## config.mk

```make
export PLATFORM = ihp-sg13g2
export DESIGN_NAME = pdn_rail_sequencer_flat
export DESIGN_NICKNAME = d
export VERILOG_FILES = /design/src/rtl/pdn_rail_sequencer_if.sv /design/src/rtl/pdn_rail_sequencer.sv /design/src/flat_wrapper.sv
export SDC_FILE = /design/constraint.sdc
export NUM_CORES = 1
export LEC_CHECK = 0
export ABC_AREA = 1
export BUFFER_PORTS_ARGS = -buffer_cell sg13g2_buf_2
export CAP_MARGIN = 20
export CORE_UTILIZATION = 59
export DETAILED_ROUTE_END_ITERATION = 8
export HOLD_SLACK_MARGIN = 0.12
export PLACE_DENSITY = 0.78
export SLEW_MARGIN = 5
export SYNTH_ARGS = -nofsm -noshare
export SYNTH_HDL_FRONTEND = slang
export SYNTH_SLANG_ARGS = --single-unit
```

## constraint.sdc

```tcl
create_clock -name clk -period 1.7 [get_ports clk]
set_input_delay 0.34 -clock clk [delete_from_list [all_inputs] [get_ports clk]]
set_output_delay 0.34 -clock clk [all_outputs]
set_load 0.005 [all_outputs]
```

## src/rtl/pdn_rail_sequencer_if.sv

```systemverilog
// Rail sequencer bus: request, per-rail power-good/enable and status.
interface pdn_rail_sequencer_if #(
  parameter int NUM_RAILS = 8
);
  logic                 pwr_on_req;
  logic [NUM_RAILS-1:0] rail_pg;
  logic [NUM_RAILS-1:0] rail_en;
  logic                 seq_busy;
  logic                 all_good;
  logic                 fault;
  logic [3:0]           fault_rail;

  modport slave (
    input  pwr_on_req, rail_pg,
    output rail_en, seq_busy, all_good, fault, fault_rail
  );

  modport master (
    output pwr_on_req, rail_pg,
    input  rail_en, seq_busy, all_good, fault, fault_rail
  );
endinterface

```

## src/rtl/pdn_rail_sequencer.sv

```systemverilog
// Ordered power-up/power-down sequencer for NUM_RAILS supply rails with
// per-rail power-good timeout, settle hold and fault latching.
module pdn_rail_sequencer #(
  parameter int NUM_RAILS      = 8,
  parameter int SETTLE_CYCLES  = 16,
  parameter int TIMEOUT_CYCLES = 255
) (
  input  logic clk,
  input  logic rst,
  pdn_rail_sequencer_if.slave bus
);
  localparam int MAXC = (SETTLE_CYCLES > TIMEOUT_CYCLES) ? SETTLE_CYCLES : TIMEOUT_CYCLES;
  localparam int TW   = $clog2(MAXC + 1);

  localparam logic [TW-1:0]        SETTLE_LAST = TW'(SETTLE_CYCLES - 1);
  localparam logic [TW-1:0]        TO_LAST     = TW'(TIMEOUT_CYCLES - 1);
  localparam logic [3:0]           IDX_LAST    = 4'(NUM_RAILS - 1);
  localparam logic [NUM_RAILS-1:0] ONE         = {{(NUM_RAILS-1){1'b0}}, 1'b1};

  typedef enum logic [2:0] {
    S_IDLE,
    S_RAMP,
    S_SETTLE,
    S_UP,
    S_DOWN,
    S_FAULT
  } state_t;

  state_t               r_state, w_state;
  logic [3:0]           r_idx, w_idx;
  logic [TW-1:0]        r_timer, w_timer;
  logic [NUM_RAILS-1:0] r_rail_en, w_rail_en;
  logic [3:0]           r_fault_rail, w_fault_rail;

  logic [NUM_RAILS-1:0] w_onehot;
  logic                 w_pg_cur;
  logic [3:0]           w_low_fail;

  // Register all sequencer state; reset drops every rail at once.
  always_ff @(posedge clk or posedge rst) begin
    if (rst) begin
      r_state      <= S_IDLE;
      r_idx        <= '0;
      r_timer      <= '0;
      r_rail_en    <= '0;
      r_fault_rail <= '0;
    end else begin
      r_state      <= w_state;
      r_idx        <= w_idx;
      r_timer      <= w_timer;
      r_rail_en    <= w_rail_en;
      r_fault_rail <= w_fault_rail;
    end
  end

  // Lowest-index rail reporting loss of power-good (used from UP).
  always_comb begin
    logic found;
    found      = 1'b0;
    w_low_fail = '0;
    for (int unsigned i = 0; i < NUM_RAILS; i++) begin
      if (!found && !bus.rail_pg[i]) begin
        found      = 1'b1;
        w_low_fail = 4'(i);
      end
    end
  end

  // Next-state logic; within RAMP/SETTLE fault beats abort beats progress.
  always_comb begin
    w_state      = r_state;
    w_idx        = r_idx;
    w_timer      = r_timer;
    w_rail_en    = r_rail_en;
    w_fault_rail = r_fault_rail;
    w_onehot     = ONE << r_idx;
    w_pg_cur     = |(bus.rail_pg & w_onehot);

    case (r_state)
      S_IDLE: begin
        if (bus.pwr_on_req) begin
          w_state   = S_RAMP;
          w_idx     = '0;
          w_timer   = '0;
          w_rail_en = ONE;
        end
      end
      S_RAMP: begin
        if (!w_pg_cur && r_timer == TO_LAST) begin
          w_state      = S_FAULT;
          w_rail_en    = '0;
          w_fault_rail = r_idx;
        end else if (!bus.pwr_on_req) begin
          w_state   = S_DOWN;
          w_timer   = '0;
          w_rail_en = r_rail_en & ~w_onehot;
        end else if (w_pg_cur) begin
          w_state = S_SETTLE;
          w_timer = '0;
        end else begin
          w_timer = r_timer + 1'b1;
        end
      end
      S_SETTLE: begin
        if (!w_pg_cur) begin
          w_state      = S_FAULT;
          w_rail_en    = '0;
          w_fault_rail = r_idx;
        end else if (!bus.pwr_on_req) begin
          w_state   = S_DOWN;
          w_timer   = '0;
          w_rail_en = r_rail_en & ~w_onehot;
        end else if (r_timer == SETTLE_LAST) begin
          w_timer = '0;
          if (r_idx == IDX_LAST) begin
            w_state = S_UP;
          end else begin
            w_state   = S_RAMP;
            w_idx     = r_idx + 1'b1;
            w_rail_en = r_rail_en | (w_onehot << 1);
          end
        end else begin
          w_timer = r_timer + 1'b1;
        end
      end
      S_UP: begin
        if (!(&bus.rail_pg)) begin
          w_state      = S_FAULT;
          w_rail_en    = '0;
          w_fault_rail = w_low_fail;
        end else if (!bus.pwr_on_req) begin
          w_state   = S_DOWN;
          w_idx     = IDX_LAST;
          w_timer   = '0;
          w_rail_en = r_rail_en & ~(ONE << IDX_LAST);
        end
      end
      S_DOWN: begin
        if (r_timer == SETTLE_LAST) begin
          w_timer = '0;
          if (r_idx == '0) begin
            w_state = S_IDLE;
          end else begin
            w_idx     = r_idx - 1'b1;
            w_rail_en = r_rail_en & ~(w_onehot >> 1);
          end
        end else begin
          w_timer = r_timer + 1'b1;
        end
      end
      S_FAULT: begin
        if (!bus.pwr_on_req) begin
          w_state = S_IDLE;
          w_idx   = '0;
          w_timer = '0;
        end
      end
      default: begin
        w_state   = S_IDLE;
        w_idx     = '0;
        w_timer   = '0;
        w_rail_en = '0;
      end
    endcase
  end

  assign bus.rail_en    = r_rail_en;
  assign bus.fault_rail = r_fault_rail;
  assign bus.seq_busy   = (r_state == S_RAMP) || (r_state == S_SETTLE) || (r_state == S_DOWN);
  assign bus.all_good   = (r_state == S_UP);
  assign bus.fault      = (r_state == S_FAULT);
endmodule

```

## src/flat_wrapper.sv

```systemverilog
// flat-port wrapper written by rule: the top's interface ports become plain ports
module pdn_rail_sequencer_flat 
#(
  parameter int NUM_RAILS      = 8,
  parameter int SETTLE_CYCLES  = 16,
  parameter int TIMEOUT_CYCLES = 255
)
  (clk, rst, bus_pwr_on_req, bus_rail_pg, bus_rail_en, bus_seq_busy, bus_all_good, bus_fault, bus_fault_rail);
  pdn_rail_sequencer_if #(.NUM_RAILS(NUM_RAILS)) bus_i ();
  input  logic clk;
  input  logic rst;
  input wire logic [$bits(bus_i.pwr_on_req)-1:0] bus_pwr_on_req;
  input wire logic [$bits(bus_i.rail_pg)-1:0] bus_rail_pg;
  output wire logic [$bits(bus_i.rail_en)-1:0] bus_rail_en;
  output wire logic [$bits(bus_i.seq_busy)-1:0] bus_seq_busy;
  output wire logic [$bits(bus_i.all_good)-1:0] bus_all_good;
  output wire logic [$bits(bus_i.fault)-1:0] bus_fault;
  output wire logic [$bits(bus_i.fault_rail)-1:0] bus_fault_rail;
  assign bus_i.pwr_on_req = bus_pwr_on_req;
  assign bus_i.rail_pg = bus_rail_pg;
  assign bus_rail_en = bus_i.rail_en;
  assign bus_seq_busy = bus_i.seq_busy;
  assign bus_all_good = bus_i.all_good;
  assign bus_fault = bus_i.fault;
  assign bus_fault_rail = bus_i.fault_rail;
  pdn_rail_sequencer #(.NUM_RAILS(NUM_RAILS), .SETTLE_CYCLES(SETTLE_CYCLES), .TIMEOUT_CYCLES(TIMEOUT_CYCLES)) u_core (.clk(clk), .rst(rst), .bus(bus_i));
endmodule
```

==> results of run 1 <==
==> power by group <==
| part | switching, mW | total, mW | internal (mW) |
|---|---|---|---|
| registers | 0.0921 | 1.15 | 1.06 |
| logic | 0.792 | 1.23 | 0.438 |
| clock network | 0.135 | 0.246 | 0.111 |
| total | 1.02 | 2.63 | 1.61 |
==> worst max-delay path, delay by kind of cell (launching register included) <==
| kind | cells | cell delay (ns) |
|---|---|---|
| flops | 1 | 0.27 |
| buf+inv | 1 | 0.13 |
| compound gates | 1 | 0.10 |
| simple gates | 9 | 0.92 |
==> final timing paths <==
kind,end,from,slack (ns)
setup / recovery,u_core.bus.rail_en[5]$_DFFE_PP0P_,u_core.r_idx[0]$_DFFE_PP0P_,0.15
hold / removal,u_core.bus.fault_rail[0]$_DFFE_PP0P_,u_core.bus.fault_rail[0]$_DFFE_PP0P_,0.29
setup reg to reg,u_core.bus.rail_en[5]$_DFFE_PP0P_,u_core.r_idx[0]$_DFFE_PP0P_,0.15
hold reg to reg,u_core.bus.fault_rail[0]$_DFFE_PP0P_,u_core.bus.fault_rail[0]$_DFFE_PP0P_,0.29
max in group asynchronous,u_core.r_timer[4]$_DFFE_PP0P_,rst,0.90
min in group asynchronous,u_core.r_timer[2]$_DFFE_PP0P_,rst,0.50
==> through the flow <==
step	setup slack, ns	hold WS (ns)	std cells
after global placement	0.134	0.276	341
after CTS	0.0827	0.296	347
after floorplan	0.427	0.273	309
after global routing	0.0268	0.314	347
final	0.147	0.292	347
after detailed placement	0.0811	0.280	341
==> per-layer routing <==
metal / wire length, µm / up-vias
Metal3: 3070 / 59
Metal5: 0 / -
Metal2: 3840 / 907
Metal1: - / 1093
Metal4: 316 / 0
==> kinds of logic after synthesis <==
| group | count (synthesis) | share of synthesized area (%) |
|---|---|---|
| buf+inv | 49 | 8.40 |
| compound gates | 56 | 14.1 |
| mux | 1 | 0.483 |
| simple gates | 166 | 37.9 |
| xor+xnor | 10 | 3.86 |
| flops | 27 | 35.2 |
==> synthesized netlist by cell type (2+ instances only) <==
cell type  instances  area share [%]
nor2_2            13             3.8
inv_1             37             5.4
nand3_1           25             6.0
nand2_1           69              13
a22oi_1            3            0.87
nand2b_1           4            0.97
nand2_2           10             2.9
nor3_2             2            0.87
o21ai_1           34             8.2
buf_4              2            0.77
a21oi_2            2            0.77
inv_4              3            0.87
dfrbpq_1          27              35
xnor2_1            9             3.5
a21o_1             2            0.68
inv_2              6             1.2
a21oi_1           15             3.6
nor2_1            24             4.6
nor3_1             6             1.4
nor2b_1            5             1.2
nand4_1            3            0.87
==> cell type report <==
class | count | share of cell area (%)
inverters | 46 | 6.75
clock buffers | 5 | 1.77
multi-input cells | 233 | 51.6
repair buffers | 35 | 7.55
flip-flops and latches | 27 | 32.2
clock inverters | 1 | 0.132
==> registers in the layout, indices dropped and copies added (netlist names) <==
signal / count
u_core.r_idx: 4
u_core.bus.fault_rail: 4
u_core.r_timer: 8
u_core.r_state: 3
u_core.bus.rail_en: 8
==> timing repair <==
item | CTS | global route
setup buffers | 0 | 1
resized for setup | 0 | 1
endpoints found under the setup margin | 0 | 8
==> metrics.csv, run 1 <==
stage;metric;value;unit
floorplanning;tap_cells;0;
detailed_routing;vias_per_cell;5.93;
timing;drv_fanout;0;
timing;max_freq;644;MHz
flow_run;drv_cap;0;
setup_path;critPathCaptureType;flip-flop;
clocking;clkLatencyLatePin;0.20;ns
detailed_routing;wire_per_inst;20.8;µm
clocking;root_buffer;buf_4;
cells_and_area;postLayoutCellArea;0.00411;mm²
cells_and_area;drive_above_1_share;21.0;%
cells_and_area;seqCellArea;0.00132;mm²
cells_and_area;nNetsFinal;359;
logic_synthesis;synth_seq_cells;27;
cells_and_area;nFillCells;334;
placement;gp_congestion;0.491;
cells_and_area;multi_input_area;0.00212;mm²
detailed_routing;drt_wl_total;7.23;mm
setup_path;reg2reg_depth;11;
global_routing;grt_max_degree;9;
timing;relSlewSlack;87.7;%
clocking;htree_levels;2;
setup_path;max_stage_delay;0.27;ns
clocking;clock_path_buffers;2;
floorplanning;dieHeight;115;µm
timing;tightest_slew;0.308;ns
setup_path;cp.arrival;1.62;ns
global_routing;antenna_found_initial;0;
cells_and_area;synthToLayoutAreaGrowth;9.36;%
global_routing;use_metal3;12.1;%
logic_synthesis;ys.flop_type;dfrbpq_1;
power_and_ir_drop;leakage;129;nW
cells_and_area;utilization;68.7;%
setup_path;worstPathRequired;1.76;ns
setup_path;critPathMaxFanout;8;
setup_path;path_cells;nor2_2, nand3_1, nand2_2, nor2_2, nand3_1, nand2_2, nand2_2, nand3_1, buf_4, nand3_1, a21oi_1;
floorplanning;coreArea;0.00599;mm²
detailed_routing;firstDrtPassIters;4;
timing;rsz0062_at_grt;no;
timing;setup_tns;0;ns
floorplanning;pin_count;26;
clocking;cts_tree;built;
global_routing;use_metal4;0.147;%
logic_synthesis;ys_seq_area_share;35.2;%
global_routing;grt_use_metal2;20.9;%
logic_synthesis;yosysUniqueCellTypes;29;
logic_synthesis;syn_area_per_cell;12.2;µm²
detailed_routing;first_iter_violations;109;
clocking;ctsHoldBuffers;0;
timing;fin_worst_skew;0.00529;ns
floorplanning;chipWidth;115;µm
worst_hold_path;hold_depth;2;
global_routing;grt_usage;8.01;%
cells_and_area;diodes;0;
timing;fin_crit_sh;91.3;%
floorplanning;start_util;62.8;%
timing;maxSlewViolCount;0;
logic_synthesis;syn-num-nets;320;
detailed_routing;route.antenna.remaining_nets;0;
timing;hold_viol_final;0;
setup_path;start_kind;flip-flop;
floorplanning;die_area;0.0132;mm²
detailed_routing;drt_drc_violations_left;0;
placement;portBuffers;25;
logic_synthesis;netlist_area;0.00376;mm²
power_and_ir_drop;powerDensity;639;mW/mm²
timing;finalSetupViolations;0;
floorplanning;row_count;20;
clocking;path_clk_slew;0.05;ns
detailed_routing;routed-via-count;2059;
power_and_ir_drop;peakVddDrop;0.00685;V
setup_path;cp_common_cell;nand3_1;
timing;finalCriticalPeriod;1.55;ns
global_routing;busiest_layer;Metal2;
global_routing;grt_overflow_total;0;
setup_path;path_class;flip-flop to flip-flop;
global_routing;grt_pass1_vias;2014;
placement;detailed_place_hpwl;5.90;mm
worst_hold_path;hold_class;flip-flop to flip-flop;
setup_path;worst_path_max_delay_cell;dfrbpq_1;
status;outcome;finished clean;
global_routing;grt_pass1_wl;11.8;mm
power_and_ir_drop;total_power;2.63;mW
logic_synthesis;syn_inst;309;
clocking;numCtsBuffers;5;
clocking;cts_sinks;27;
cells_and_area;layout_common_cells;nand2_1 (69), inv_1 (38), o21ai_1 (34);
placement;place_area;0.00402;mm²
cells_and_area;layout_commonest_cell;nand2_1;
logic_synthesis;yosys_warnings;1;
Note: power is estimated with default switching activity, not from simulation.
==> run 2: changes to the inputs <==
ABC_AREA = not set   (was 1)
CORE_UTILIZATION = 60   (was 59)
PLACE_DENSITY = 0.79   (was 0.78)
==> run 2 against run 1 <==
Against the previous run:
- die area decreased by 0.63%
- sequential cell count unchanged
- wire length increased by 6.5%
- worst hold slack got worse by 0.0063 ns
- cell count decreased by 5.5%
- total power decreased by 9.2%
- synthesized cell count decreased by 7.8%
- non-clock buffer count increased by 16
- critical path type unchanged
- critical endpoint is now u_core.bus.rail_en[7]$_DFFE_PP0P_
==> metrics.csv, run 2 <==
stage;metric;value;unit
floorplanning;coreArea;0.00599;mm²
logic_synthesis;netlist_area;0.00379;mm²
power_and_ir_drop;leakage;131;nW
clocking;cts_tree;built;
power_and_ir_drop;peakVddDrop;0.00858;V
setup_path;cp_common_cell;a21o_1;
global_routing;use_metal4;0;%
setup_path;start_kind;flip-flop;
clocking;clock_path_buffers;2;
clocking;clkLatencyLatePin;0.20;ns
floorplanning;tap_cells;0;
global_routing;grt_pass1_wl;12.5;mm
cells_and_area;nFillCells;314;
setup_path;cp.arrival;1.69;ns
cells_and_area;synthToLayoutAreaGrowth;8.91;%
placement;portBuffers;25;
logic_synthesis;syn_inst;285;
setup_path;reg2reg_depth;8;
clocking;post-cts-setup-buffers;0;
placement;gp_congestion;0.473;
timing;drv_fanout;0;
timing;maxSlewViolCount;0;
timing;relSlewSlack;88.3;%
logic_synthesis;synth_largest_area_cell;dfrbpq_1;
detailed_routing;first_iter_violations;257;
logic_synthesis;synth.most_common_cell;o21ai_1;
cells_and_area;layout_commonest_cell;o21ai_1;
cells_and_area;diodes;0;
logic_synthesis;synth_compound_area_share;22.9;%
detailed_routing;drt_wl_total;7.70;mm
logic_synthesis;yosys.area.top_type_share;34.9;%
power_and_ir_drop;p_clk_share;10.5;%
timing;finalSetupViolations;0;
timing;rsz0062_at_grt;no;
detailed_routing;firstDrtPassIters;4;
detailed_routing;wire_per_inst;23.5;µm
detailed_routing;routed-via-count;2225;
flow_run;drv_cap;0;
cells_and_area;utilization;68.9;%
detailed_routing;vias_per_cell;6.78;
cells_and_area;seqCellArea;0.00132;mm²
floorplanning;start_util;63.3;%
logic_synthesis;synth_seq_cells;27;
power_and_ir_drop;powerDensity;578;mW/mm²
logic_synthesis;synth_area_leaders;dfrbpq_1 (35%), o21ai_1 (9.3%), a21oi_1 (6.0%), nand2_1 (5.6%), nor2_1 (4.2%);
logic_synthesis;yosys_warnings;1;
cells_and_area;nNetsFinal;340;
timing;finalCriticalPeriod;1.60;ns
setup_path;cp.buffers_inverters;1;
timing;fin_worst_skew;0.0116;ns
global_routing;busiest_layer;Metal2;
setup_path;crit_cells;8;
setup_path;worstPathRequired;1.79;ns
logic_synthesis;synth_mux_area_share;3.83;%
clocking;cts_sinks;27;
status;outcome;finished clean;
clocking;cts_resized;0;
power_and_ir_drop;p_int;1.54;mW
placement;detailed_place_hpwl;6.02;mm
cells_and_area;multi_input_area;0.00221;mm²
logic_synthesis;ys_seq_area_share;34.9;%
global_routing;grt_max_degree;9;
power_and_ir_drop;p_sw_share;35.2;%
floorplanning;row_count;20;
logic_synthesis;yosys-top-cells-count;o21ai_1 (39), nand2_1 (29), dfrbpq_1 (27);
detailed_routing;route.antenna.remaining_nets;0;
global_routing;use_metal3;11.9;%
global_routing;grt_overflow_total;0;
setup_path;worst_path_max_delay_cell;dfrbpq_1;
floorplanning;chipWidth;114;µm
timing;tightest_slew;0.293;ns
logic_synthesis;synth-simple-area-share;31.3;%
detailed_routing;drt_drc_violations_left;0;
setup_path;critPathMaxFanout;8;
clocking;root_buffer;buf_4;
logic_synthesis;syn-num-nets;296;
logic_synthesis;synth_comb_area_leader;simple AND/OR/NAND/NOR gates;
timing;hold_viol_final;0;
logic_synthesis;ys.flop_type;dfrbpq_1;
cells_and_area;drive_above_1_share;11.9;%
global_routing;grt_pass1_vias;2116;
power_and_ir_drop;pwr-share-comb;43.8;%
cells_and_area;layout_common_cells;o21ai_1 (39), nand2_1 (29), buf_2 (27), dfrbpq_1 (27);
timing;setup_tns;0;ns
setup_path;path_class;flip-flop to flip-flop;
floorplanning;dieHeight;114;µm
power_and_ir_drop;p_seq_share;45.7;%
setup_path;max_stage_delay;0.29;ns
clocking;htree_levels;2;
timing;fin_crit_sh;94.1;%
clocking;ctsHoldBuffers;0;
timing;max_freq;625;MHz
worst_hold_path;hold_depth;2;
clocking;numCtsBuffers;5;
global_routing;antenna_found_initial;0;
logic_synthesis;synth-xor-area-share;0;%
floorplanning;die_area;0.0131;mm²
timing;fin_hold_ws;0.285;ns
worst_hold_path;hold_class;flip-flop to flip-flop;
logic_synthesis;yosysUniqueCellTypes;32;
global_routing;grt_usage;8.43;%
global_routing;grt_use_metal2;23.2;%
setup_path;critical-path-top-delay-family;simple AND/OR/NAND/NOR gates;
setup_path;critPathCaptureType;flip-flop;
power_and_ir_drop;total_power;2.38;mW
clocking;path_clk_slew;0.06;ns
power_and_ir_drop;switchingPower;0.839;mW
logic_synthesis;syn_area_per_cell;13.3;µm²
setup_path;path_cells;mux2_1, nand3b_1, and4_1, buf_2, o21ai_1, or3_1, a21o_1, a21o_1;
floorplanning;pin_count;26;
[run 2: cell types whose count changed in the layout (fill, tap and decap cells not counted), sizes merged, moves of 5 or more]
cell / before / now
buf: 40 / 56
nand2: 79 / 30
o21ai: 34 / 39
inv: 47 / 19
a21oi: 17 / 25
or2: 0 / 8
xnor2: 9 / 0
a22oi: 3 / 13
a21o: 2 / 7
nand3: 25 / 12
nand2b: 5 / 13
nor2: 37 / 23
mux2: 1 / 8
[run 2: final cells by class]
class | instances | share of cell area [%]
sequential | 27 | 32.1
timing repair buffer | 51 | 10.2
clock inverter | 1 | 0.132
clock buffer | 5 | 1.76
inverter | 18 | 2.37
multi-input combinational | 226 | 53.5
[run 2: final timing paths]
kind / from / endpoint / slack, ns
min in group asynchronous: rst / u_core.bus.fault_rail[3]$_DFFE_PP0P_ / 0.48
worst max-delay path: u_core.r_idx[1]$_DFFE_PP0P_ / u_core.bus.rail_en[7]$_DFFE_PP0P_ / 0.1
worst max register to register: u_core.r_idx[1]$_DFFE_PP0P_ / u_core.bus.rail_en[7]$_DFFE_PP0P_ / 0.1
worst min register to register: u_core.bus.fault_rail[0]$_DFFE_PP0P_ / u_core.bus.fault_rail[0]$_DFFE_PP0P_ / 0.29
worst min-delay path: u_core.bus.fault_rail[0]$_DFFE_PP0P_ / u_core.bus.fault_rail[0]$_DFFE_PP0P_ / 0.29
max in group asynchronous: rst / u_core.bus.fault_rail[2]$_DFFE_PP0P_ / 0.91
[run 2: per-layer routing]
metal | vias up | wire, µm
Metal1 | 1116 | -
Metal3 | 114 | 3150
Metal4 | 0 | 562
Metal5 | - | 0
Metal2 | 995 | 3990
[run 2: stage by stage]
stage | cell area [µm²] | worst slack [ns] | instances
after floorplan | 3790 | 0.341 | 285
after global placement | 4040 | 0.0967 | 322
after detailed placement | 4040 | 0.0449 | 322
after CTS | 4120 | 0.0638 | 328
after global routing | 4130 | 0.0181 | 328
final | 4130 | 0.0999 | 328
[run 2: worst min-delay path, cell delays in order (launching register included)]
cell	delay [ns]
dfrbpq_1	0.18
nand2_1	0.04
o21ai_1	0.04
[run 2: logic make-up after synthesis]
logic type / count (synthesis)
AND/OR/NAND/NOR: 130
AO/OA/AOI/OAI: 88
buffers and inverters: 32
flip-flops: 27
multiplexers: 8
[run 2: power groups by stage]
stage                     clock network (mW)  registers [mW]  logic [mW]
after floorplan                            0            1.07       0.832
after global placement                     0            1.10        1.01
after detailed placement                   0            1.10        1.02
after CTS                              0.260            1.09        1.02
after global routing                   0.282            1.10        1.16
final                                  0.250            1.09        1.04
==> run 3: changes to the inputs <==
BUFFER_PORTS_ARGS = -buffer_cell sg13g2_buf_4   (was -buffer_cell sg13g2_buf_2)
PLACE_DENSITY = 0.84   (was 0.79)
SETUP_SLACK_MARGIN = 0.5   (was not set)
==> run 3 against run 2 <==
Against the previous run:
- clock skew decreased by 0.0017 ns
- design area increased by 20%
- via count increased by 19%
- fmax increased by 7.8%
- largest power group is now combinational logic
==> metrics.csv, run 3 (same netlist as run 2, synthesis figures left out) <==
stage;metric;value;unit
timing;fin_worst_skew;0.00986;ns
detailed_routing;vias_per_cell;6.99;
clocking;clkLatencyLatePin;0.20;ns
placement;gp_congestion;0.458;
detailed_routing;metal2Wirelength;4.63;mm
global_routing;grt_overflow_total;0;
floorplanning;dieHeight;114;µm
detailed_routing;route.antenna.remaining_nets;0;
power_and_ir_drop;p_sw_share;35.9;%
clocking;cts_sinks;27;
detailed_routing;highest_layer;Metal5;
global_routing;grt_pass1_vias;2258;
setup_path;r2r_start;u_core.r_idx[1]$_DFFE_PP0P_;
setup_path;rr_endpoint;u_core.bus.fault_rail[2]$_DFFE_PP0P_;
worst_hold_path;hold_depth;2;
cells_and_area;layout_common_cells;buf_1 (51), o21ai_1 (39), buf_4 (33);
setup_path;rrSetupSlack;0.22;ns
timing;hold_viol_final;0;
power_and_ir_drop;powerDensity;580;mW/mm²
detailed_routing;dr_wl_metal4;1.23;mm
floorplanning;chipWidth;114;µm
setup_path;reg2reg_depth;9;
worst_hold_path;hold_class;flip-flop to flip-flop;
setup_path;cp.arrival;1.56;ns
clocking;root_buffer;buf_4;
clocking;path_clk_slew;0.06;ns
global_routing;grt_pass1_wl;13.7;mm
timing;setup_tns;0;ns
timing;max_freq;674;MHz
power_and_ir_drop;p_seq_share;38.3;%
floorplanning;pin_count;26;
timing;tightest_slew;0.298;ns
timing;layout_setup_ws;0.215;ns
detailed_routing;routed-via-count;2637;
detailed_routing;drt_drc_violations_left;0;
timing;rsz0062_at_grt;yes;
setup_path;critPathMaxFanout;6;
setup_path;critPathCaptureType;flip-flop;
floorplanning;coreArea;0.00599;mm²
global_routing;antenna_found_initial;0;
power_and_ir_drop;switchingPower;1.03;mW
timing;finalCriticalPeriod;1.48;ns
setup_path;worstPathRequired;1.78;ns
worst_hold_path;hold-path-endpoint;u_core.bus.rail_en[3]$_DFFE_PP0P_;
power_and_ir_drop;pwr-share-comb;52.8;%
timing;relSlewSlack;88.1;%
cells_and_area;diodes;0;
global_routing;grt_max_degree;9;
detailed_routing;route.metal3.wl;3.73;mm
clocking;htree_levels;2;
power_and_ir_drop;peakVddDrop;0.00464;V
detailed_routing;first_iter_violations;330;
global_routing;grt_usage;9.37;%
floorplanning;start_util;63.3;%
clocking;ctsHoldBuffers;0;
power_and_ir_drop;leakage;105;nW
power_and_ir_drop;p_int;1.84;mW
power_and_ir_drop;p_clk_share;8.8;%
floorplanning;row_count;20;
cells_and_area;drive_above_1_share;27.9;%
setup_path;path_class;flip-flop to flip-flop;
flow_run;drv_cap;0;
setup_path;start_kind;flip-flop;
timing;fin_crit_sh;87.3;%
status;outcome;finished clean;
detailed_routing;wire_per_inst;25.5;µm
detailed_routing;firstDrtPassIters;5;
clocking;numCtsBuffers;5;
placement;detailed_place_hpwl;6.09;mm
clocking;clock_path_buffers;2;
worst_hold_path;min-delay-start;u_core.bus.rail_en[3]$_DFFE_PP0P_;
cells_and_area;nNetsFinal;389;
placement;pre_cts_ws;0.0516;ns
timing;drv_fanout;0;
floorplanning;tap_cells;0;
timing;finalSetupViolations;0;
cells_and_area;synthToLayoutAreaGrowth;30.5;%
timing;maxSlewViolCount;0;
detailed_routing;drt_wl_total;9.61;mm
placement;portBuffers;25;
floorplanning;die_area;0.0131;mm²
cells_and_area;layout_commonest_cell;buf_1;
clocking;cts_tree;built;
-- run 3: changes by cell type in the layout (fill, tap and decap cells not counted), sizes merged --
cell	change
buf	+49
-- run 3: what timing repair did --
action,4_1_cts,5_1_grt
pin swaps,12,18
gates cloned,0,0
setup buffers,27,20
gates resized for setup,43,23
endpoints found under the setup margin,30,30
-- run 3: cell type report --
class                   instances  area, µm²
fillers                       230       1050
clock buffers                   5       72.6
clock inverters                 1       5.44
repair buffers                100       1050
flip-flops and latches         27       1340
inverters                      18        103
multi-input cells             226       2360
-- run 3: critical path, stage by stage (launching register included) --
cell	delay (ns)
dfrbpq_2	0.25
mux2_1	0.19
nand3b_1	0.07
and4_2	0.24
a22oi_1	0.10
or2_2	0.21
buf_4	0.10
buf_8	0.08
a21oi_2	0.06
a21o_1	0.07
-- run 3: stage by stage --
step	hold slack (ns)	total power, mW	utilization (%)	area [µm²]	cells
floorplan	0.269	1.95	-	3870	285
global placement	0.281	2.16	70.6	4230	324
detailed placement	0.283	2.17	70.6	4230	324
CTS	0.297	2.63	78.2	4680	357
global route	0.304	3.02	82.5	4940	377
finish	0.295	2.87	82.5	4940	377
-- run 3: metal layers --
| metal | vias to the layer above | GRT usage (%) |
|---|---|---|
| Metal5 | - | 0 |
| Metal4 | 6 | 0.810 |
| Metal3 | 248 | 12.7 |
| Metal2 | 1165 | 25.7 |
| Metal1 | 1218 | - |
-- run 3: how the worst max path moves through the flow --
| stage | from | end | depth (start not counted) |
|---|---|---|---|
| after global routing | u_core.r_idx[1]$_DFFE_PP0P_ | u_core.bus.rail_en[7]$_DFFE_PP0P_ | 8 |
| after detailed placement | bus_rail_pg[5] | u_core.r_timer[2]$_DFFE_PP0P_ | 9 |
| after CTS | u_core.r_idx[1]$_DFFE_PP0P_ | u_core.bus.rail_en[6]$_DFFE_PP0P_ | 9 |
| after global placement | bus_rail_pg[6] | u_core.r_timer[2]$_DFFE_PP0P_ | 9 |
| final | u_core.r_idx[1]$_DFFE_PP0P_ | u_core.bus.fault_rail[2]$_DFFE_PP0P_ | 9 |
| after floorplan | bus_rail_pg[2] | u_core.bus.rail_en[7]$_DFFE_PP0P_ | 9 |
-- run 3: power by group through the flow --
stage	registers (mW)	clock network (mW)	logic (mW)
floorplan	1.07	0	0.886
CTS	1.10	0.257	1.27
detailed placement	1.12	0	1.05
global route	1.11	0.277	1.63
global placement	1.11	0	1.04
finish	1.10	0.253	1.52
